The PDK used here is ASAP7 with modified .lib files: the timing, capacitance and power values were changed, while the .lef, .gds and wire RC files are unchanged. All results below are for the modified .lib, and differ from what the original PDK gives.

<file path="src/rtl/clock_pkg.sv">
// Shared types and constants for the front-panel clock-setting sequencer:
// FSM state encoding, field-select codes and BCD field limits.
package clock_pkg;

  typedef enum logic [2:0] {
    RUN,
    EDIT_H,
    COMMIT_H,
    EDIT_M,
    COMMIT_M,
    EDIT_S,
    COMMIT_S
  } state_e;

  typedef enum logic [1:0] {
    SEL_NONE = 2'b00,
    SEL_HOUR = 2'b01,
    SEL_MIN  = 2'b10,
    SEL_SEC  = 2'b11
  } sel_e;

  localparam logic [7:0] HOUR_MAX   = 8'h23;
  localparam logic [7:0] MINSEC_MAX = 8'h59;

endpackage

</file>
<file path="src/rtl/button_debounce.sv">
// One push-button front end: two-flop synchroniser, stability counter and a
// single-cycle pulse on each accepted 0->1 transition of the debounced level.
module button_debounce #(
  parameter logic [15:0] DEBOUNCE_CYCLES = 16'd50000
) (
  input  logic clk,
  input  logic rst,
  input  logic btn_i,
  output logic press_o
);

  logic        sync1_q, sync2_q;
  logic        stable_q, stable_d;
  logic        press_q, press_d;
  logic [15:0] cnt_q, cnt_d;

  // Bring the raw pin into the clk domain.
  // NOTE: sequential state uses non-blocking (<=) so every flop samples pre-edge values.
  always_ff @(posedge clk or posedge rst) begin
    if (rst) begin
      sync1_q <= 1'b0;
      sync2_q <= 1'b0;
    end else begin
      sync1_q <= btn_i;
      sync2_q <= sync1_q;
    end
  end

  // Accept a new level only after it differs from the stable one for DEBOUNCE_CYCLES samples.
  // NOTE: every combinational output gets a default first so no latch is inferred.
  always_comb begin
    cnt_d    = 16'd0;
    stable_d = stable_q;
    press_d  = 1'b0;
    if (sync2_q != stable_q) begin
      if (cnt_q == DEBOUNCE_CYCLES - 16'd1) begin
        stable_d = sync2_q;
        press_d  = sync2_q;
      end else begin
        cnt_d = cnt_q + 16'd1;
      end
    end
  end

  // Debounce state registers.
  always_ff @(posedge clk or posedge rst) begin
    if (rst) begin
      cnt_q    <= 16'd0;
      stable_q <= 1'b0;
      press_q  <= 1'b0;
    end else begin
      cnt_q    <= cnt_d;
      stable_q <= stable_d;
      press_q  <= press_d;
    end
  end

  assign press_o = press_q;

endmodule

</file>
<file path="src/rtl/clock_set_controller.sv">
// Front-panel sequencer for ClockAndSet: walks hour -> minute -> second
// editing from three buttons and issues select/value/confirm load strobes.
// Optional build macro EDIT_TIMEOUT_EN abandons an idle edit after
// TIMEOUT_CYCLES; without it TIMEOUT_CYCLES is unused.
module clock_set_controller
  import clock_pkg::*;
#(
  parameter logic [15:0] DEBOUNCE_CYCLES = 16'd50000,
  parameter logic [7:0]  CONFIRM_CYCLES  = 8'd4,
  parameter logic [31:0] TIMEOUT_CYCLES  = 32'd50000000
) (
  input  logic       clk,
  input  logic       cr,
  input  logic       btn_mode,
  input  logic       btn_inc,
  input  logic       btn_dec,
  input  logic [7:0] hour_in,
  input  logic [7:0] minute_in,
  input  logic [7:0] second_in,
  output logic [1:0] clock_set_select,
  output logic       set_confirm,
  output logic [7:0] set_value,
  output logic [2:0] blink,
  output logic       editing
);

  logic   p_mode, p_inc, p_dec;
  state_e state_q, state_d;
  logic [7:0] edit_q, edit_d;
  logic [7:0] conf_cnt_q, conf_cnt_d;
`ifdef EDIT_TIMEOUT_EN
  logic [31:0] idle_q, idle_d;
`endif

  button_debounce #(.DEBOUNCE_CYCLES(DEBOUNCE_CYCLES)) u_db_mode (
    .clk(clk), .rst(cr), .btn_i(btn_mode), .press_o(p_mode)
  );
  button_debounce #(.DEBOUNCE_CYCLES(DEBOUNCE_CYCLES)) u_db_inc (
    .clk(clk), .rst(cr), .btn_i(btn_inc), .press_o(p_inc)
  );
  button_debounce #(.DEBOUNCE_CYCLES(DEBOUNCE_CYCLES)) u_db_dec (
    .clk(clk), .rst(cr), .btn_i(btn_dec), .press_o(p_dec)
  );

  // BCD step with wrap; anything non-BCD or above the field limit snaps to 00.
  function automatic logic [7:0] bcd_step(input logic [7:0] v, input logic [7:0] max_v,
                                          input logic up);
    logic [3:0] hi;
    logic [3:0] lo;
    hi = v[7:4];
    lo = v[3:0];
    if (hi > 4'd9 || lo > 4'd9 || v > max_v) return 8'h00;
    if (up) begin
      if (v == max_v) return 8'h00;
      if (lo == 4'd9) return {hi + 4'd1, 4'd0};
      return {hi, lo + 4'd1};
    end
    if (v == 8'h00) return max_v;
    if (lo == 4'd0) return {hi - 4'd1, 4'd9};
    return {hi, lo - 4'd1};
  endfunction

  // Next-state, edit register and Moore outputs.
  always_comb begin
    state_d          = state_q;
    edit_d           = edit_q;
    conf_cnt_d       = 8'd0;
`ifdef EDIT_TIMEOUT_EN
    idle_d           = 32'd0;
`endif
    clock_set_select = SEL_NONE;
    set_confirm      = 1'b0;
    set_value        = 8'h00;
    blink            = 3'b000;
    editing          = 1'b0;

    case (state_q)
      RUN: begin
        if (p_mode) begin
          state_d = EDIT_H;
          edit_d  = hour_in;
        end
      end

      EDIT_H, EDIT_M, EDIT_S: begin
        editing   = 1'b1;
        set_value = edit_q;
        blink     = (state_q == EDIT_H) ? 3'b100 :
                    (state_q == EDIT_M) ? 3'b010 : 3'b001;
        if (p_mode) begin
          state_d = (state_q == EDIT_H) ? COMMIT_H :
                    (state_q == EDIT_M) ? COMMIT_M : COMMIT_S;
        end else if (p_inc ^ p_dec) begin
          edit_d = bcd_step(edit_q, (state_q == EDIT_H) ? HOUR_MAX : MINSEC_MAX, p_inc);
        end
`ifdef EDIT_TIMEOUT_EN
        if (!(p_mode || p_inc || p_dec)) begin
          if (idle_q == TIMEOUT_CYCLES - 32'd1) state_d = RUN;
          else                                  idle_d  = idle_q + 32'd1;
        end
`endif
      end

      COMMIT_H, COMMIT_M, COMMIT_S: begin
        editing     = 1'b1;
        set_value   = edit_q;
        set_confirm = 1'b1;
        clock_set_select = (state_q == COMMIT_H) ? SEL_HOUR :
                           (state_q == COMMIT_M) ? SEL_MIN  : SEL_SEC;
        blink       = (state_q == COMMIT_H) ? 3'b100 :
                      (state_q == COMMIT_M) ? 3'b010 : 3'b001;
        if (conf_cnt_q == CONFIRM_CYCLES - 8'd1) begin
          case (state_q)
            COMMIT_H: begin state_d = EDIT_M; edit_d = minute_in; end
            COMMIT_M: begin state_d = EDIT_S; edit_d = second_in; end
            default:  state_d = RUN;
          endcase
        end else begin
          conf_cnt_d = conf_cnt_q + 8'd1;
        end
      end

      default: state_d = RUN;
    endcase
  end

  // State, edit value and pulse-width counter registers.
  always_ff @(posedge clk or posedge cr) begin
    if (cr) begin
      state_q    <= RUN;
      edit_q     <= 8'h00;
      conf_cnt_q <= 8'd0;
    end else begin
      state_q    <= state_d;
      edit_q     <= edit_d;
      conf_cnt_q <= conf_cnt_d;
    end
  end

`ifdef EDIT_TIMEOUT_EN
  // Idle counter for abandoning an untouched edit.
  always_ff @(posedge clk or posedge cr) begin
    if (cr) idle_q <= 32'd0;
    else    idle_q <= idle_d;
  end
`endif

endmodule

</file>
<file path="config.mk">
export PLATFORM = asap7
export DESIGN_NAME = clock_set_controller
export DESIGN_NICKNAME = d
export VERILOG_FILES = /design/src/rtl/clock_pkg.sv /design/src/rtl/button_debounce.sv /design/src/rtl/clock_set_controller.sv
export SDC_FILE = /design/constraint.sdc
export NUM_CORES = 1
export LEC_CHECK = 0
export ABC_CLOCK_PERIOD_IN_PS = 330
export BC_NLDM_LIB_FILES = /design/modified/asap7sc7p5t_AO_RVT_FF_nldm_211120.lib /design/modified/asap7sc7p5t_INVBUF_RVT_FF_nldm_220122.lib /design/modified/asap7sc7p5t_OA_RVT_FF_nldm_211120.lib /design/modified/asap7sc7p5t_SIMPLE_RVT_FF_nldm_211120.lib /design/modified/asap7sc7p5t_SEQ_RVT_FF_nldm_220123.lib
export BUFFER_PORTS_ARGS = -buffer_cell BUFx2_ASAP7_75t_R
export CAP_MARGIN = 30
export CORE_MARGIN = 1
export CORE_UTILIZATION = 50
export CORNER = BC
export CTS_CLUSTER_DIAMETER = 5
export DETAILED_ROUTE_END_ITERATION = 16
export GPL_ROUTABILITY_DRIVEN = 0
export PLACE_DENSITY = 0.71
export SETUP_SLACK_MARGIN = 10.0
export SLEW_MARGIN = 5
export SYNTH_ARGS = -nofsm -noshare
export SYNTH_HDL_FRONTEND = slang
export SYNTH_SLANG_ARGS = --single-unit
</file>
<file path="constraint.sdc">
# times in ps, capacitances in fF
create_clock -name clk -period 330 [get_ports clk]
set_input_delay 66 -clock clk [delete_from_list [all_inputs] [get_ports clk]]
set_output_delay 66 -clock clk [all_outputs]
set_load 2 [all_outputs]
</file>
<file path="asap7_excerpts/config.mk">
# Excerpt of asap7/config.mk
# A value set with ?= is a default, which the design's own settings replace.
export DONT_USE_CELLS          = *x1p*_ASAP7* *xp*_ASAP7*
export DONT_USE_CELLS          += SDF* ICG*
export IO_PLACER_H             ?= M4
export IO_PLACER_V             ?= M5
export PLACE_DENSITY ?= 0.60
export MIN_ROUTING_LAYER       ?= M2
export MIN_CLK_ROUTING_LAYER   ?= M4
export MAX_ROUTING_LAYER       ?= M7
</file>
<file path="asap7_excerpts/tech.lef">
# Excerpt of asap7/lef/asap7_tech_1x_201209.lef
LAYER M1
  TYPE ROUTING ;
  DIRECTION VERTICAL ;
  PITCH 0.036 ;
  WIDTH 0.018 ;
END M1
LAYER M2
  TYPE ROUTING ;
  DIRECTION HORIZONTAL ;
  WIDTH 0.018 ;
  PITCH 0.045 0.036 ;
END M2
LAYER M3
  TYPE ROUTING ;
  DIRECTION VERTICAL ;
  PITCH 0.036 ;
  WIDTH 0.018 ;
END M3
LAYER M4
  TYPE ROUTING ;
  DIRECTION HORIZONTAL ;
  PITCH 0.048 ;
  WIDTH 0.024 ;
END M4
LAYER M5
  TYPE ROUTING ;
  DIRECTION VERTICAL ;
  PITCH 0.048 ;
  WIDTH 0.024 ;
END M5
LAYER M6
  TYPE ROUTING ;
  DIRECTION HORIZONTAL ;
  PITCH 0.064 ;
  WIDTH 0.032 ;
END M6
LAYER M7
  TYPE ROUTING ;
  DIRECTION VERTICAL ;
  PITCH 0.064 ;
  WIDTH 0.032 ;
  TYPE ROUTING ;
  DIRECTION VERTICAL ;
END M7
# Excerpt of asap7/lef/asap7sc7p5t_28_R_1x_220121a.lef
SITE asap7sc7p5t
  CLASS CORE ;
  SIZE 0.054 BY 0.270 ;
END asap7sc7p5t
</file>
<file path="asap7_excerpts/setRC.tcl">
# Excerpt of asap7/setRC.tcl
# Resistance in kohm and capacitance in fF, per um of wire. Final timing uses extracted values instead.
set_layer_rc -layer M2 -resistance 4.62311E-02 -capacitance 1.84542E-01
set_layer_rc -layer M3 -resistance 3.63251E-02 -capacitance 1.53955E-01
set_layer_rc -layer M4 -resistance 2.03083E-02 -capacitance 1.89434E-01
set_layer_rc -layer M5 -resistance 1.93005E-02 -capacitance 1.71593E-01
set_layer_rc -layer M6 -resistance 1.18619E-02 -capacitance 1.76146E-01
set_layer_rc -layer M7 -resistance 1.25311E-02 -capacitance 1.47030E-01
set_wire_rc -signal -resistance 3.23151E-02 -capacitance 1.73323E-01
set_wire_rc -clock -resistance 5.13971E-02 -capacitance 1.44549E-01
</file>
<file path="asap7_excerpts/modified/cells.lib">
/* modified .lib (not the original values) */
/* Excerpt of the modified library that the flow read. It holds, for a selection of cell families,
   the type with the most instances after synthesis of run 1. It also covers part of the worst setup
   path after layout of run 1. Delay tables are given for some arcs of that path, cut to the rows
   and columns near its slews and loads. Where several tables fit an arc's edges, the slowest sets
   its delay; tables that set no delay on this path are left out. Further tables are examples, with
   their first few index points only. All files have the units and conditions of the first. Other
   cells, attributes and tables are omitted. */
/* /design/modified/asap7sc7p5t_AO_RVT_FF_nldm_211120.lib (modified) */
library (asap7sc7p5t_AO_RVT_FF_nldm_211120) {
  delay_model : table_lookup;
  capacitive_load_unit (1,ff);
  leakage_power_unit : "1pW";
  time_unit : "1ps";
  voltage_unit : "1V";
  nom_voltage : 0.77;
  lu_table_template (delay_template_7x7_x1) {
    variable_1 : input_net_transition;
    variable_2 : total_output_net_capacitance;
  }
  cell (AO22x1_ASAP7_75t_R) {
    area : 0.13122;
    leakage_power () {
      value : 61.096;
    }
    pin (Y) {
      direction : output;
      function : "(A1 * A2) + (B1 * B2)";
      timing () {
        related_pin : "A1";
        timing_sense : positive_unate;
        timing_type : combinational;
        cell_rise (delay_template_7x7_x1) {
          index_1 ("5, 10");
          index_2 ("0.72, 1.44, 2.88");
          values ( \
            "19.262, 22.3421, 27.657", \
            "20.4555, 23.5316, 28.8464" \
          );
        }
      }
    }
    pin (A1) {
      direction : input;
      capacitance : 0.336248;
      rise_capacitance : 0.336248;
      fall_capacitance : 0.336058;
    }
    pin (A2) {
      direction : input;
      capacitance : 0.365385;
      rise_capacitance : 0.3609;
      fall_capacitance : 0.365385;
    }
    pin (B1) {
      direction : input;
      capacitance : 0.355984;
      rise_capacitance : 0.355984;
      fall_capacitance : 0.351778;
    }
    pin (B2) {
      direction : input;
      capacitance : 0.377564;
      rise_capacitance : 0.377564;
      fall_capacitance : 0.377097;
    }
  }
}
/* /design/modified/asap7sc7p5t_INVBUF_RVT_FF_nldm_220122.lib (modified) */
library (asap7sc7p5t_INVBUF_RVT_FF_nldm_211120) {
  lu_table_template (delay_template_7x7_x1) {
    variable_1 : input_net_transition;
    variable_2 : total_output_net_capacitance;
  }
  cell (BUFx2_ASAP7_75t_R) {
    area : 0.0729;
    leakage_power () {
      value : 51.3174;
    }
    pin (Y) {
      direction : output;
      function : "A";
      timing () {
        related_pin : "A";
        timing_sense : positive_unate;
        timing_type : combinational;
        cell_rise (delay_template_7x7_x1) {
          index_1 ("10, 20");
          index_2 ("1.44, 2.88, 5.76");
          values ( \
            "16.9625, 19.6846, 24.5269", \
            "20.1871, 22.8922, 27.7222" \
          );
        }
      }
    }
    pin (A) {
      direction : input;
      capacitance : 0.398159;
      rise_capacitance : 0.398159;
      fall_capacitance : 0.397927;
    }
  }
  cell (INVx1_ASAP7_75t_R) {
    area : 0.04374;
    leakage_power () {
      value : 33.9208;
    }
    pin (Y) {
      direction : output;
      function : "!A";
      timing () {
        related_pin : "A";
        timing_sense : negative_unate;
        timing_type : combinational;
        cell_rise (delay_template_7x7_x1) {
          index_1 ("5, 10");
          index_2 ("0.72, 1.44");
          values ( \
            "5.19954, 7.1766", \
            "6.6792, 8.86013" \
          );
        }
      }
    }
    pin (A) {
      direction : input;
      capacitance : 0.594833;
      rise_capacitance : 0.5948;
      fall_capacitance : 0.594833;
    }
  }
}
/* /design/modified/asap7sc7p5t_OA_RVT_FF_nldm_211120.lib (modified) */
library (asap7sc7p5t_OA_RVT_FF_nldm_211120) {
  lu_table_template (delay_template_7x7_x1) {
    variable_1 : input_net_transition;
    variable_2 : total_output_net_capacitance;
  }
  cell (OA21x2_ASAP7_75t_R) {
    area : 0.10206;
    leakage_power () {
      value : 68.6679;
    }
    pin (Y) {
      direction : output;
      function : "(A1 * B) + (A2 * B)";
      timing () {
        related_pin : "B";
        timing_sense : positive_unate;
        timing_type : combinational;
        when : "(A1 * !A2)";
        cell_fall (delay_template_7x7_x1) {
          index_1 ("20, 40, 80");
          index_2 ("5.76, 11.52");
          values ( \
            "32.4309, 42.0932", \
            "39.0387, 48.8165", \
            "48.2881, 58.1731" \
          );
        }
      }
    }
    pin (A1) {
      direction : input;
      capacitance : 0.513236;
      rise_capacitance : 0.5064;
      fall_capacitance : 0.513236;
    }
    pin (A2) {
      direction : input;
      capacitance : 0.538247;
      rise_capacitance : 0.538247;
      fall_capacitance : 0.538189;
    }
    pin (B) {
      direction : input;
      capacitance : 0.528146;
      rise_capacitance : 0.528146;
      fall_capacitance : 0.522279;
    }
  }
}
/* /design/modified/asap7sc7p5t_SIMPLE_RVT_FF_nldm_211120.lib (modified) */
library (asap7sc7p5t_SIMPLE_RVT_FF_nldm_250407) {
  lu_table_template (delay_template_7x7) {
    variable_1 : input_net_transition;
    variable_2 : total_output_net_capacitance;
  }
  power_lut_template (power_template_7x7) {
    variable_1 : input_transition_time;
    variable_2 : total_output_net_capacitance;
  }
  cell (AND3x1_ASAP7_75t_R) {
    area : 0.08748;
    cell_leakage_power : 34.1756;
    leakage_power () {
      value : 34.1756;
    }
    pin (Y) {
      direction : output;
      function : "(A * B * C)";
      timing () {
        related_pin : "A";
        timing_sense : positive_unate;
        timing_type : combinational;
        cell_rise (delay_template_7x7) {
          index_1 ("5, 10");
          index_2 ("0.72, 1.44, 2.88");
          values ( \
            "19.4016, 22.5549, 27.9393", \
            "20.9484, 24.0841, 29.4601" \
          );
        }
      }
      internal_power () {
        related_pin : "C";
        rise_power (power_template_7x7) {
          index_1 ("5, 10");
          index_2 ("0.72, 1.44");
          values ( \
            "0.31867, 0.327324", \
            "0.309273, 0.317834" \
          );
        }
      }
    }
    pin (A) {
      direction : input;
      capacitance : 0.503058;
      rise_capacitance : 0.502365;
      fall_capacitance : 0.503058;
    }
    pin (B) {
      direction : input;
      capacitance : 0.471584;
      rise_capacitance : 0.471584;
      fall_capacitance : 0.462983;
    }
    pin (C) {
      direction : input;
      capacitance : 0.496971;
      rise_capacitance : 0.496971;
      fall_capacitance : 0.487778;
    }
  }
  cell (NAND2x1_ASAP7_75t_R) {
    area : 0.08748;
    cell_leakage_power : 56.2276;
    leakage_power () {
      value : 56.2276;
    }
    pin (Y) {
      direction : output;
      function : "(!A) + (!B)";
      timing () {
        related_pin : "B";
        timing_sense : negative_unate;
        timing_type : combinational;
        cell_fall (delay_template_7x7) {
          index_1 ("10, 20, 40");
          index_2 ("1.44, 2.88, 5.76");
          values ( \
            "10.6218, 14.6076, 22.3277", \
            "13.1454, 18.2474, 26.3674", \
            "16.2068, 22.9555, 33.4866" \
          );
        }
      }
      internal_power () {
        related_pin : "B";
        rise_power (power_template_7x7) {
          index_1 ("5, 10, 20");
          index_2 ("0.72, 1.44, 2.88");
          values ( \
            "0.145036, 0.158571, 0.170955", \
            "0.132281, 0.144024, 0.157683", \
            "0.127772, 0.134797, 0.144222" \
          );
        }
      }
    }
    pin (A) {
      direction : input;
      capacitance : 1.07898;
      rise_capacitance : 1.07898;
      fall_capacitance : 1.04531;
    }
    pin (B) {
      direction : input;
      capacitance : 1.08055;
      rise_capacitance : 1.07894;
      fall_capacitance : 1.08055;
    }
  }
  cell (NOR2x1_ASAP7_75t_R) {
    area : 0.08748;
    cell_leakage_power : 27.5237;
    leakage_power () {
      value : 27.5237;
    }
    pin (Y) {
      direction : output;
      function : "(!A * !B)";
      timing () {
        related_pin : "B";
        timing_sense : negative_unate;
        timing_type : combinational;
        cell_rise (delay_template_7x7) {
          index_1 ("10, 20, 40");
          index_2 ("0.72, 1.44");
          values ( \
            "7.27724, 9.3358", \
            "9.02756, 11.7835", \
            "11.3725, 14.9547" \
          );
        }
      }
    }
    pin (A) {
      direction : input;
      capacitance : 1.07855;
      rise_capacitance : 1.04222;
      fall_capacitance : 1.07855;
    }
    pin (B) {
      direction : input;
      capacitance : 1.09315;
      rise_capacitance : 1.09315;
      fall_capacitance : 1.09121;
    }
  }
  cell (OR3x1_ASAP7_75t_R) {
    area : 0.08748;
    cell_leakage_power : 49.5086;
    leakage_power () {
      value : 49.5086;
    }
    pin (Y) {
      direction : output;
      function : "(A) + (B) + (C)";
      timing () {
        related_pin : "A";
        timing_sense : positive_unate;
        timing_type : combinational;
        cell_rise (delay_template_7x7) {
          index_1 ("5, 10");
          index_2 ("0.72, 1.44");
          values ( \
            "8.68741, 10.4975", \
            "9.91121, 11.7236" \
          );
        }
      }
    }
    pin (A) {
      direction : input;
      capacitance : 0.490271;
      rise_capacitance : 0.490271;
      fall_capacitance : 0.48935;
    }
    pin (B) {
      direction : input;
      capacitance : 0.45989;
      rise_capacitance : 0.451095;
      fall_capacitance : 0.45989;
    }
    pin (C) {
      direction : input;
      capacitance : 0.484701;
      rise_capacitance : 0.474872;
      fall_capacitance : 0.484701;
    }
  }
  cell (TIEHIx1_ASAP7_75t_R) {
    area : 0.04374;
    cell_leakage_power : 0.691877;
    leakage_power () {
      value : 0.691877;
    }
    pin (H) {
      direction : output;
      function : "1";
    }
  }
  cell (XOR2x2_ASAP7_75t_R) {
    area : 0.16038;
    cell_leakage_power : 119.867;
    leakage_power () {
      value : 119.867;
    }
    pin (Y) {
      direction : output;
      function : "(A * !B) + (!A * B)";
      timing () {
        related_pin : "A";
        timing_sense : non_unate;
        timing_type : combinational;
        cell_rise (delay_template_7x7) {
          index_1 ("5, 10");
          index_2 ("1.44, 2.88");
          values ( \
            "18.3073, 20.3562", \
            "19.4702, 21.5224" \
          );
        }
      }
    }
    pin (A) {
      direction : input;
      capacitance : 1.0257;
      rise_capacitance : 0.946281;
      fall_capacitance : 1.0257;
    }
    pin (B) {
      direction : input;
      capacitance : 1.11419;
      rise_capacitance : 1.11419;
      fall_capacitance : 1.10746;
    }
  }
}
/* /design/modified/asap7sc7p5t_SEQ_RVT_FF_nldm_220123.lib (modified) */
library (asap7sc7p5t_SEQ_RVT_FF_nldm_220123) {
  lu_table_template (delay_template_7x7) {
    variable_1 : input_net_transition;
    variable_2 : total_output_net_capacitance;
  }
  power_lut_template (passive_power_template_7x1) {
    variable_1 : input_transition_time;
  }
  cell (DFFASRHQNx1_ASAP7_75t_R) {
    area : 0.37908;
    leakage_power () {
      value : 179.231;
    }
    pin (QN) {
      direction : output;
      function : "IQN";
      timing () {
        related_pin : "CLK";
        timing_sense : non_unate;
        timing_type : rising_edge;
        cell_fall (delay_template_7x7) {
          index_1 ("10, 20, 40");
          index_2 ("2.88, 5.76");
          values ( \
            "56.9875, 68.3514", \
            "60.2969, 71.6614", \
            "65.1793, 76.553" \
          );
        }
      }
    }
    pin (CLK) {
      direction : input;
      capacitance : 0.442774;
      rise_capacitance : 0.442774;
      fall_capacitance : 0.442603;
      internal_power () {
        when : "(!D * !RESETN * !SETN * !QN)";
        rise_power (passive_power_template_7x1) {
          index_1 ("5, 10, 20");
          values ( \
            "0.18732, 0.18461, 0.181984" \
          );
        }
      }
    }
    pin (D) {
      direction : input;
      capacitance : 0.548618;
      rise_capacitance : 0.548618;
      fall_capacitance : 0.54605;
    }
    pin (RESETN) {
      direction : input;
      capacitance : 0.70656;
      rise_capacitance : 0.70656;
      fall_capacitance : 0.704267;
    }
    pin (SETN) {
      direction : input;
      capacitance : 1.02472;
      rise_capacitance : 1.02266;
      fall_capacitance : 1.02472;
    }
    ff (IQN,IQNN) {
      clear : "!SETN";
      clocked_on : "CLK";
      next_state : "!D";
      preset : "!RESETN";
    }
  }
}
</file>
(results with the modified .lib)
Cells and area after synthesis of run 1, for the excerpt's cell types --
Instances and area:
- DFFASRHQNx1 | count 79, area 29.947 µm²
- AND3x1 | count 50, area 4.374 µm²
- NAND2x1 | count 47, area 4.112 µm²
- INVx1 | count 36, area 1.575 µm²
- OR3x1 | count 22, area 1.925 µm²
- AO22x1 | count 19, area 2.493 µm²
- NOR2x1 | count 19, area 1.662 µm²
- OA21x2 | count 17, area 1.735 µm²
- BUFx2 | count 16, area 1.166 µm²
- XOR2x2 | count 14, area 2.245 µm²
- TIEHIx1 | count 1, area 0.044 µm²
- types not in the excerpt (25) | count 141, area 15.586 µm²
- all cells | count 461, area 66.864 µm²

Slew, load and delay along the final worst setup path of run 1 --
Extracted parasitics: loads include the wires, and delays are computed at the effective capacitance, not at the whole load.
Start of the path: path kind flip-flop to output port, clock arrival at the launching flip-flop 53.2 ps
Arc by arc:
- DFFASRHQNx1 | arc CLK -> QN, edges rise -> fall, input wire delay 0.0 ps, slew at the input 19.9 ps, output load 3.17 fF, cell delay 61.3 ps, output arrival 114.5 ps
- NAND2x2 | arc A -> Y, edges fall -> rise, input wire delay 0.2 ps, slew at the input 33.9 ps, output load 4.95 fF, cell delay 28.4 ps, output arrival 143.2 ps
- NAND2x1 | arc B -> Y, edges rise -> fall, input wire delay 0.3 ps, slew at the input 33.5 ps, output load 4.99 fF, cell delay 28.4 ps, output arrival 171.8 ps
- OA21x2 | arc B -> Y, edges fall -> fall, input wire delay 0.4 ps, slew at the input 41.2 ps, output load 6.57 fF, cell delay 39.9 ps, output arrival 212.2 ps
- NOR2x1 | arc B -> Y, edges fall -> rise, input wire delay 1.7 ps, slew at the input 31.2 ps, output load 0.42 fF, cell delay 9.0 ps, output arrival 222.8 ps
- BUFx2 | arc A -> Y, edges rise -> rise, input wire delay 0.0 ps, slew at the input 13.4 ps, output load 2.19 fF, cell delay 19.4 ps, output arrival 242.3 ps
At the end point: arrival 242.4 ps, data required time 264.0 ps, path slack 21.6 ps

(results with the modified .lib)
==> results.py, run 1 <==
metrics = {
    "setup_path": {
        "critPathRequiredTime_ps": 264,
        "path_cells": "NAND2x2 > NAND2x1 > OA21x2 > NOR2x1 > BUFx2",
        "critPathLaunchType": "register",
        "crit_path_max_incr_delay_ps": 61,
        "cp.depth": 5,
        "timing.rr.start": "state_q[2]",
        "endpoint_kind": "primary output",
        "ff2ff_path_depth": 7,
        "reg2reg_setup_slack_ps": 29,
        "path_max_fanout": 7,
        "crit_type": "register to primary output",
        "cp_top_family": "simple AND/OR/NAND/NOR gates",
        "cpMaxStageDelayCell": "DFFASRHQNx1",
        "cp.arrival_ps": 242,
        "worstReg2RegEnd": "edit_q[5]",
        "crit_buf_inv": 1,
    },
    "sta": {
        "tns_ps": 0,
        "post-route-period-util_pct": 93.5,
        "tightest_slew_ps": 152,
        "period_minus_slack_ps": 308,
        "finalClockSkew_ps": 3.33,
        "setup_viol": 0,
        "rsz0062_at_grt": "false",
        "max_freq_mhz": 3240,
        "max-slew-margin-rel_pct": 52.5,
        "slew_viol_final": 0,
        "finalHoldViolations": 0,
    },
    "global_routing": {
        "grt_start_max_net_pins": 50,
        "grt.overflow.total": 0,
        "globalRouteTotalUtil_pct": 8.42,
        "grt_pass1_wl_um": 1990,
        "grt_pass1_vias": 4325,
    },
    "logic_synthesis": {
        "ys_seq_area_share_pct": 44.8,
        "synth_top_cells_by_area": "DFFASRHQNx1 (45%), AND3x1 (6.5%), NAND2x1 (6.1%)",
        "ys.flop_type": "DFFASRHQNx1",
        "ys_ff_latch": 79,
        "yosys.area.top_type": "DFFASRHQNx1",
        "netlist_area_sq_um": 66.9,
        "syn_avg_cell_area_sq_um": 0.145,
        "synth_top_area_share_pct": 44.8,
        "syn_inst": 461,
        "async_reset_ff_share_pct": 100,
        "ys_types": 36,
        "yosys_warnings": 1,
    },
    "clocking": {
        "cts_buffers": 9,
        "clk_latency_ps": 54,
        "cts_root_buf": "BUFx4",
        "clock_path_buffers": 2,
        "clock_sinks": 79,
        "cts_tree": "done",
        "cts_htree_levels": 3,
        "clk_pin_slew_ps": 20,
    },
    "die": {
        "die_w_um": 13.6,
        "rows": 42,
        "dieArea_sq_um": 184,
        "initial_core_util_pct": 51.3,
        "coreArea_sq_um": 130,
        "die_h_um": 13.6,
        "io_pins": 44,
    },
    "power_and_ir_drop": {
        "peakVddDrop_v": 0.00227,
        "leakage_nw": 27.7,
        "power_density_nw_per_um2": 4690,
        "p_total_mw": 0.363,
    },
    "cells_and_area": {
        "nets": 617,
        "multi_input_area_sq_um": 33.4,
        "final_cell_mix": "DFFASRHQNx1 (79), TIEHIx1 (79), AND3x1 (50)",
        "n_fill_cell": 685,
        "layout-drive-gt1-share_pct": 28.7,
        "regArea_sq_um": 29.9,
        "areaGrowthSynthToFinish_pct": 15.9,
        "antennaDiodeCount": 0,
    },
    "placed_design": {
        "io_buffer_count": 43,
        "hpwlAfterDp_um": 884,
    },
    "routing": {
        "vias_per_cell": 6.87,
        "vias": 4647,
        "drt_iter0_drc": 109,
        "postRouteAntennaNets": 0,
        "routed_wl_um": 1220,
        "dr.pass1.iters": 2,
        "drc": 0,
        "wire_per_inst_um": 1.80,
    },
    "hold_path": {
        "whs_endpoint": "u_db_inc.sync1_q",
        "hp-class": "input port to register",
        "whs_path_depth": 1,
        "min-delay-start": "btn_inc",
    },
    "status": {
        "status": "finished clean",
    },
    "job": {
        "drv_cap": 0,
    },
}
[power breakdown]
part / total [mW] / switching [mW] / internal, mW
combinational: 0.0367 / 0.0226 / 0.0141
sequential: 0.125 / 0.00466 / 0.120
clock: 0.201 / 0.110 / 0.0918
total: 0.363 / 0.137 / 0.226
[cell type report]
type                    instances  share of cell area (%)
repair buffers                 60                    6.04
well taps                      84                    3.16
tie cells                      79                    4.46
flip-flops and latches         79                    38.7
clock inverters                 2                   0.151
multi-input cells             323                    43.1
inverters                      36                    2.07
clock buffers                  13                    2.32
[state kept, by name, indices dropped and copies added, names as in the netlist, 3 cells and up]
| name | cells |
|---|---|
| u_db_dec.cnt_q | 16 |
| u_db_inc.cnt_q | 16 |
| u_db_mode.cnt_q | 16 |
| state_q | 3 |
| edit_q | 8 |
| conf_cnt_q | 8 |
[cell usage after synthesis (14+ instances only)]
library cell and number:
OR3x1 22, XOR2x2 14, NAND2x1 47, AO22x1 19
BUFx2 16, AND2x2 21, NOR2x1 19, INVx1 36
OR2x2 20, DFFASRHQNx1 79, AND3x1 50, AND4x1 14
OA21x2 17
[metal layers]
layer / track usage [%] / up-vias / routed length [um]
M1: - / 1785 / -
M2: 19.2 / 2598 / 457
M3: 17.1 / 228 / 625
M4: 2.29 / 36 / 101
M5: 2.69 / 0 / 32
M6: 0 / 0 / 0
M7: 0 / - / 0
[metrics by stage]
step	util, %	setup slack (ps)	std cells	cell area, sq um	hold WS (ps)
after global routing	59.4	11.0	676	77.5	4.53
after CTS	59.2	16.1	674	77.3	7.47
after floorplan	-	35.4	539	70.3	35.1
final	59.4	21.6	676	77.5	8.84
after global placement	57.6	34.3	657	75.2	35.2
after detailed placement	57.6	33.0	657	75.2	35.3
[worst max path at each step]
stage          startpoint  slack, ps      endpoint
6_report       state_q[2]         22  set_value[0]
3_3_place_gp   state_q[2]         34     edit_q[5]
2_1_floorplan  state_q[2]         35     edit_q[5]
4_1_cts        state_q[2]         16  set_value[1]
5_1_grt        state_q[2]         11  set_value[1]
3_5_place_dp   state_q[2]         33     edit_q[5]
[cell families (layout without fill, tap and decap cells)]
kind of cell	after synthesis	after routing	share of synthesized area [%]
compound gates	88	89	15.9
xor+xnor	19	19	4.56
buf+inv	59	111	5.32
flops	79	79	44.8
other cells	1	79	0.0654
simple gates	215	215	29.4
[repair_timing]
item                       4_1_cts  5_1_grt
setup buffers                    2        1
hold buffers                     0        0
setup endpoints to repair       10        9
gates resized for setup          1        0
cloned                           0        1
No activity file was read; power rests on OpenSTA's default activity.
==> run 2, diff against run 1 <==
Settings changed: PLACE_DENSITY 0.71 to 0.74.
(results with the modified .lib)
==> run 2 against run 1 <==
Flip-flop and latch count unchanged. Hold slack worse by 0.067 ps. Largest power group unchanged. Setup slack worse by 0.53 ps. Largest cell class unchanged. Final cell count up 0.59%. Combinational power about the same. Critical endpoint unchanged. Critical path type unchanged.
==> results.py, run 2 (synthesized netlist as in run 1, its figures left out) <==
metrics = {
    "status": {
        "status": "finished clean",
    },
    "sta": {
        "finalHoldViolations": 0,
        "tightest_slew_ps": 127,
        "period_minus_slack_ps": 309,
        "post-route-period-util_pct": 93.6,
        "setup_slack_ps": 21.0,
        "setup_viol": 0,
        "rsz0062_at_grt": "false",
        "finalClockSkew_ps": 4.04,
        "tns_ps": 0,
        "max-slew-margin-rel_pct": 60.4,
        "max_freq_mhz": 3240,
        "slew_viol_final": 0,
    },
    "setup_path": {
        "endpoint_kind": "primary output",
        "crit_path_max_incr_delay_ps": 64,
        "cp_top_family": "buffers and inverters",
        "cp.depth": 6,
        "cp.arrival_ps": 243,
        "cpMaxStageDelayCell": "DFFASRHQNx1",
        "crit_type": "register to primary output",
        "crit_buf_inv": 3,
        "path_max_fanout": 9,
        "path_cells": "BUFx3 > NOR2x1 > OA21x2 > BUFx3 > NOR2x1 > BUFx2",
        "ff2ff_path_depth": 7,
        "critPathRequiredTime_ps": 264,
        "critPathLaunchType": "register",
    },
    "global_routing": {
        "globalRouteTotalUtil_pct": 8.20,
        "grt_start_max_net_pins": 44,
        "grt.overflow.total": 0,
        "grt_pass1_wl_um": 1970,
        "grt_pass1_vias": 4311,
    },
    "die": {
        "die_w_um": 13.6,
        "coreArea_sq_um": 130,
        "die_h_um": 13.6,
        "dieArea_sq_um": 184,
        "io_pins": 44,
        "initial_core_util_pct": 51.3,
        "rows": 42,
    },
    "clocking": {
        "hold_buffers": 0,
        "clk_pin_slew_ps": 20,
        "clock_path_buffers": 2,
        "clock_sinks": 79,
        "cts_htree_levels": 3,
        "clk_latency_ps": 54,
        "cts_tree": "done",
        "cts_root_buf": "BUFx4",
        "cts_buffers": 9,
    },
    "cells_and_area": {
        "stdcell_area_sq_um": 78.0,
        "layout-drive-gt1-share_pct": 29.4,
        "nets": 620,
        "antennaDiodeCount": 0,
        "final_cell_mix": "DFFASRHQNx1 (79), TIEHIx1 (79), AND3x1 (50)",
        "areaGrowthSynthToFinish_pct": 16.7,
        "n_fill_cell": 670,
        "reg_top3": "u_db_dec.cnt_q (16), u_db_inc.cnt_q (16), u_db_mode.cnt_q (16)",
    },
    "hold_path": {
        "whs_path_depth": 1,
        "hp-class": "input port to register",
    },
    "placed_design": {
        "pre_cts_ws_ps": 29.7,
        "io_buffer_count": 43,
        "post_dp_cell_area_sq_um": 75.1,
        "hpwlAfterDp_um": 876,
    },
    "routing": {
        "routed_wl_um": 1190,
        "wire_per_inst_um": 1.75,
        "postRouteAntennaNets": 0,
        "vias": 4630,
        "drc": 0,
        "dr.pass1.iters": 4,
        "drt_iter0_drc": 104,
        "vias_per_cell": 6.81,
    },
    "power_and_ir_drop": {
        "leakage_nw": 28.4,
        "power_density_nw_per_um2": 4770,
        "peakVddDrop_v": 0.00200,
    },
    "job": {
        "drv_cap": 0,
    },
}
run 2: power by group:
part	switching (mW)	leakage [nW]	internal, mW
combinational	0.0227	19.6	0.0141
sequential	0.00469	7.64	0.120
clock	0.116	1.09	0.0940
total	0.144	28.4	0.228
run 2: worst paths after layout:
check | startpoint | endpoint | slack [ps]
setup / recovery | state_q[2] | set_value[0] | 21
hold / removal | btn_dec | u_db_dec.sync1_q | 9
setup reg to reg | state_q[1] | edit_q[5] | 24
hold reg to reg | u_db_mode.sync1_q | u_db_mode.sync2_q | 36
max in group asynchronous | cr | u_db_inc.cnt_q[3] | 217
min in group asynchronous | cr | u_db_mode.cnt_q[2] | 35
run 2: repair_timing:
item                       4_1_cts  5_1_grt
setup endpoints to repair       10        8
pin swaps                        0        1
resized for setup                2        2
setup buffers                    2        6
run 2: final cells by class:
| class | count | area [sq um] | area share, % |
|---|---|---|---|
| clock buffers | 13 | 1.79 | 2.30 |
| clock inverters | 3 | 0.248 | 0.318 |
| inverters | 36 | 1.60 | 2.06 |
| multi-input cells | 322 | 33.4 | 42.8 |
| flip-flops and latches | 79 | 29.9 | 38.4 |
| well taps | 84 | 2.45 | 3.14 |
| tie cells | 79 | 3.46 | 4.43 |
| repair buffers | 64 | 5.15 | 6.60 |
run 2: metal layers:
metal / global-route usage, % / wire length (um) / vias up
M7: 0 / 0 / -
M6: 0 / 0 / 0
M5: 2.46 / 32 / 0
M4: 1.80 / 81 / 32
M3: 17.0 / 607 / 198
M2: 18.9 / 469 / 2610
M1: - / - / 1790
run 2: stage by stage:
stage               hold slack, ps  power, mW  util [%]  cells
floorplan                     35.1      0.157         -    539
CTS                           7.27      0.376      59.4    674
detailed placement            35.3      0.165      57.6    656
global placement              35.3      0.165      57.6    656
global route                  5.12      0.389      59.8    680
finish                        8.77      0.372      59.8    680
==> run 3, diff against run 2 <==
Settings changed: ABC_CLOCK_PERIOD_IN_PS 330 to 275, CTS_CLUSTER_DIAMETER 5 to 30, PLACE_DENSITY 0.74 to 0.77.
Clock period 330 ps to 275 ps, I/O delays scaled along.
(results with the modified .lib)
==> run 3 against run 2 <==
The flow now finishes with violations (negative setup slack). Clock power up 2%. Critical path depth increased by 2. Utilization rose by 2.0 points. Highest routed layer unchanged. Clock skew is 0.39 ps lower. Final cell count increased by 4.3%. Total power rose by 11%. Hold slack improved by 1.8 ps. Non-clock buffer count rose by 29. Register-to-register slack worse by 46 ps. Wire length is 5.7% higher.
==> results.py, run 3 (synthesized netlist as in run 1, its figures left out) <==
metrics = {
    "sta": {
        "period_minus_slack_ps": 296,
        "setup_slack_ps": -21.4,
        "setup_viol": 16,
        "rsz0062_at_grt": "true",
        "finalHoldViolations": 0,
        "post-route-period-util_pct": 108,
        "slew_viol_final": 0,
        "tightest_slew_ps": 79.0,
        "max-slew-margin-rel_pct": 75.3,
        "finalClockSkew_ps": 3.65,
        "max_freq_mhz": 3370,
    },
    "job": {
        "drv_cap": 0,
    },
    "setup_path": {
        "cpMaxStageDelayCell": "DFFASRHQNx1",
        "timing.rr.start": "state_q[1]",
        "cp.arrival_ps": 335,
        "crit_type": "register to register",
        "worstReg2RegEnd": "edit_q[7]",
        "ff2ff_path_depth": 8,
        "cp_common_cell": "AOI21x1",
        "critPathRequiredTime_ps": 313,
        "cp_top_family": "compound AO/OA/AOI/OAI gates",
        "path_cells": "BUFx3 > AND3x1 > AOI21x1 > OA211x2 > OA21x2 > AOI22x1 > AOI221x1 > AOI21x1",
        "critPathLaunchType": "register",
        "crit_buf_inv": 1,
        "endpoint_kind": "register",
        "reg2reg_setup_slack_ps": -21,
        "path_max_fanout": 8,
        "crit_path_max_incr_delay_ps": 65,
    },
    "clocking": {
        "cts_tree": "done",
        "clk_pin_slew_ps": 20,
        "cts_buffers": 9,
        "cts_htree_levels": 3,
        "clock_sinks": 79,
        "cts_root_buf": "BUFx4",
        "clock_path_buffers": 2,
        "clk_latency_ps": 54,
    },
    "cells_and_area": {
        "n_fill_cell": 691,
        "antennaDiodeCount": 0,
        "areaGrowthSynthToFinish_pct": 20.5,
        "nets": 649,
        "stdcell_area_sq_um": 80.6,
        "final_core_util_pct": 61.8,
        "layout-drive-gt1-share_pct": 33.0,
        "reg_top3": "u_db_dec.cnt_q (16), u_db_inc.cnt_q (16), u_db_mode.cnt_q (16)",
        "final_cell_mix": "DFFASRHQNx1 (79), TIEHIx1 (79), BUFx3 (51)",
    },
    "die": {
        "io_pins": 44,
        "coreArea_sq_um": 130,
        "dieArea_sq_um": 184,
        "rows": 42,
        "die_w_um": 13.6,
        "die_h_um": 13.6,
        "initial_core_util_pct": 51.3,
    },
    "routing": {
        "routed_wl_um": 1260,
        "drc": 0,
        "vias": 4768,
        "drt_iter0_drc": 109,
        "dr.pass1.iters": 4,
        "vias_per_cell": 6.72,
        "wire_per_inst_um": 1.77,
        "postRouteAntennaNets": 0,
    },
    "power_and_ir_drop": {
        "leakage_nw": 30.7,
        "power_density_nw_per_um2": 5110,
        "peakVddDrop_v": 0.00221,
    },
    "global_routing": {
        "globalRouteTotalUtil_pct": 8.81,
        "grt_pass1_wl_um": 2080,
        "grt.overflow.total": 0,
        "grt_pass1_vias": 4591,
        "grt_start_max_net_pins": 58,
    },
    "placed_design": {
        "io_buffer_count": 43,
        "hpwlAfterDp_um": 935,
        "post_dp_cell_area_sq_um": 76.9,
        "pre_cts_ws_ps": -14.1,
    },
    "hold_path": {
        "hp-class": "input port to async pin",
    },
    "status": {
        "violations": "negative setup slack",
        "status": "finished with violations",
    },
}
[run 3: cell type report]
cell class | instances | area (sq um) | share of cell area [%]
Sequential cell | 79 | 29.9 | 37.2
Tie cell | 79 | 3.46 | 4.29
Clock buffer | 13 | 1.39 | 1.72
Inverter | 36 | 1.65 | 2.04
Timing Repair Buffer | 93 | 8.08 | 10.0
Clock inverter | 3 | 0.204 | 0.253
Multi-Input combinational cell | 322 | 33.4 | 41.5
Tap cell | 84 | 2.45 | 3.04
[run 3: worst max path at each step]
stage	depth (start not counted)	to	from	slack, ps
global route	7	set_value[6]	state_q[1]	-28
CTS	8	edit_q[7]	state_q[1]	-19
global placement	8	edit_q[7]	state_q[1]	-7
detailed placement	8	edit_q[7]	state_q[1]	-14
finish	8	edit_q[7]	state_q[1]	-21
floorplan	9	edit_q[7]	state_q[2]	-13
[run 3: worst register-to-register path, stage delays in order, from the launching register on]
cell         delay [ps]
DFFASRHQNx1          65
BUFx3                30
AND3x1               29
AOI21x1              12
OA211x2              44
OA21x2               22
AOI22x1              34
AOI221x1             29
AOI21x1              16
[run 3: layer usage]
layer / vias up / wire length [um] / track usage, %
M7: - / 0 / 0
M6: 0 / 0 / 0
M5: 0 / 30 / 2.48
M4: 32 / 104 / 2.70
M3: 232 / 669 / 18.7
M2: 2656 / 454 / 19.1
M1: 1848 / - / -
[run 3: timing repair]
action	in CTS	in global routing
pin swaps	3	2
hold buffers	3	0
cloned	0	0
gates resized for setup	19	2
setup endpoints to repair	21	21
hold endpoints to repair	3	0
setup buffers	12	2
[run 3: stage by stage]
step	total power [mW]	TNS (ps)	hold slack, ps	std cells
6_report	0.412	-209	10.6	709
5_1_grt	0.435	-363	7.70	709
4_1_cts	0.416	-221	9.27	707
3_5_place_dp	0.201	-40.5	36.2	676
3_3_place_gp	0.201	-17.6	35.5	676
2_1_floorplan	0.188	-44.4	35.1	539
[run 3: power breakdown]
| part | internal (mW) | leakage (nW) | switching [mW] |
|---|---|---|---|
| Sequential | 0.145 | 7.64 | 0.00292 |
| Clock | 0.0810 | 0.771 | 0.133 |
| Combinational | 0.0198 | 22.3 | 0.0310 |
| Total | 0.245 | 30.7 | 0.166 |
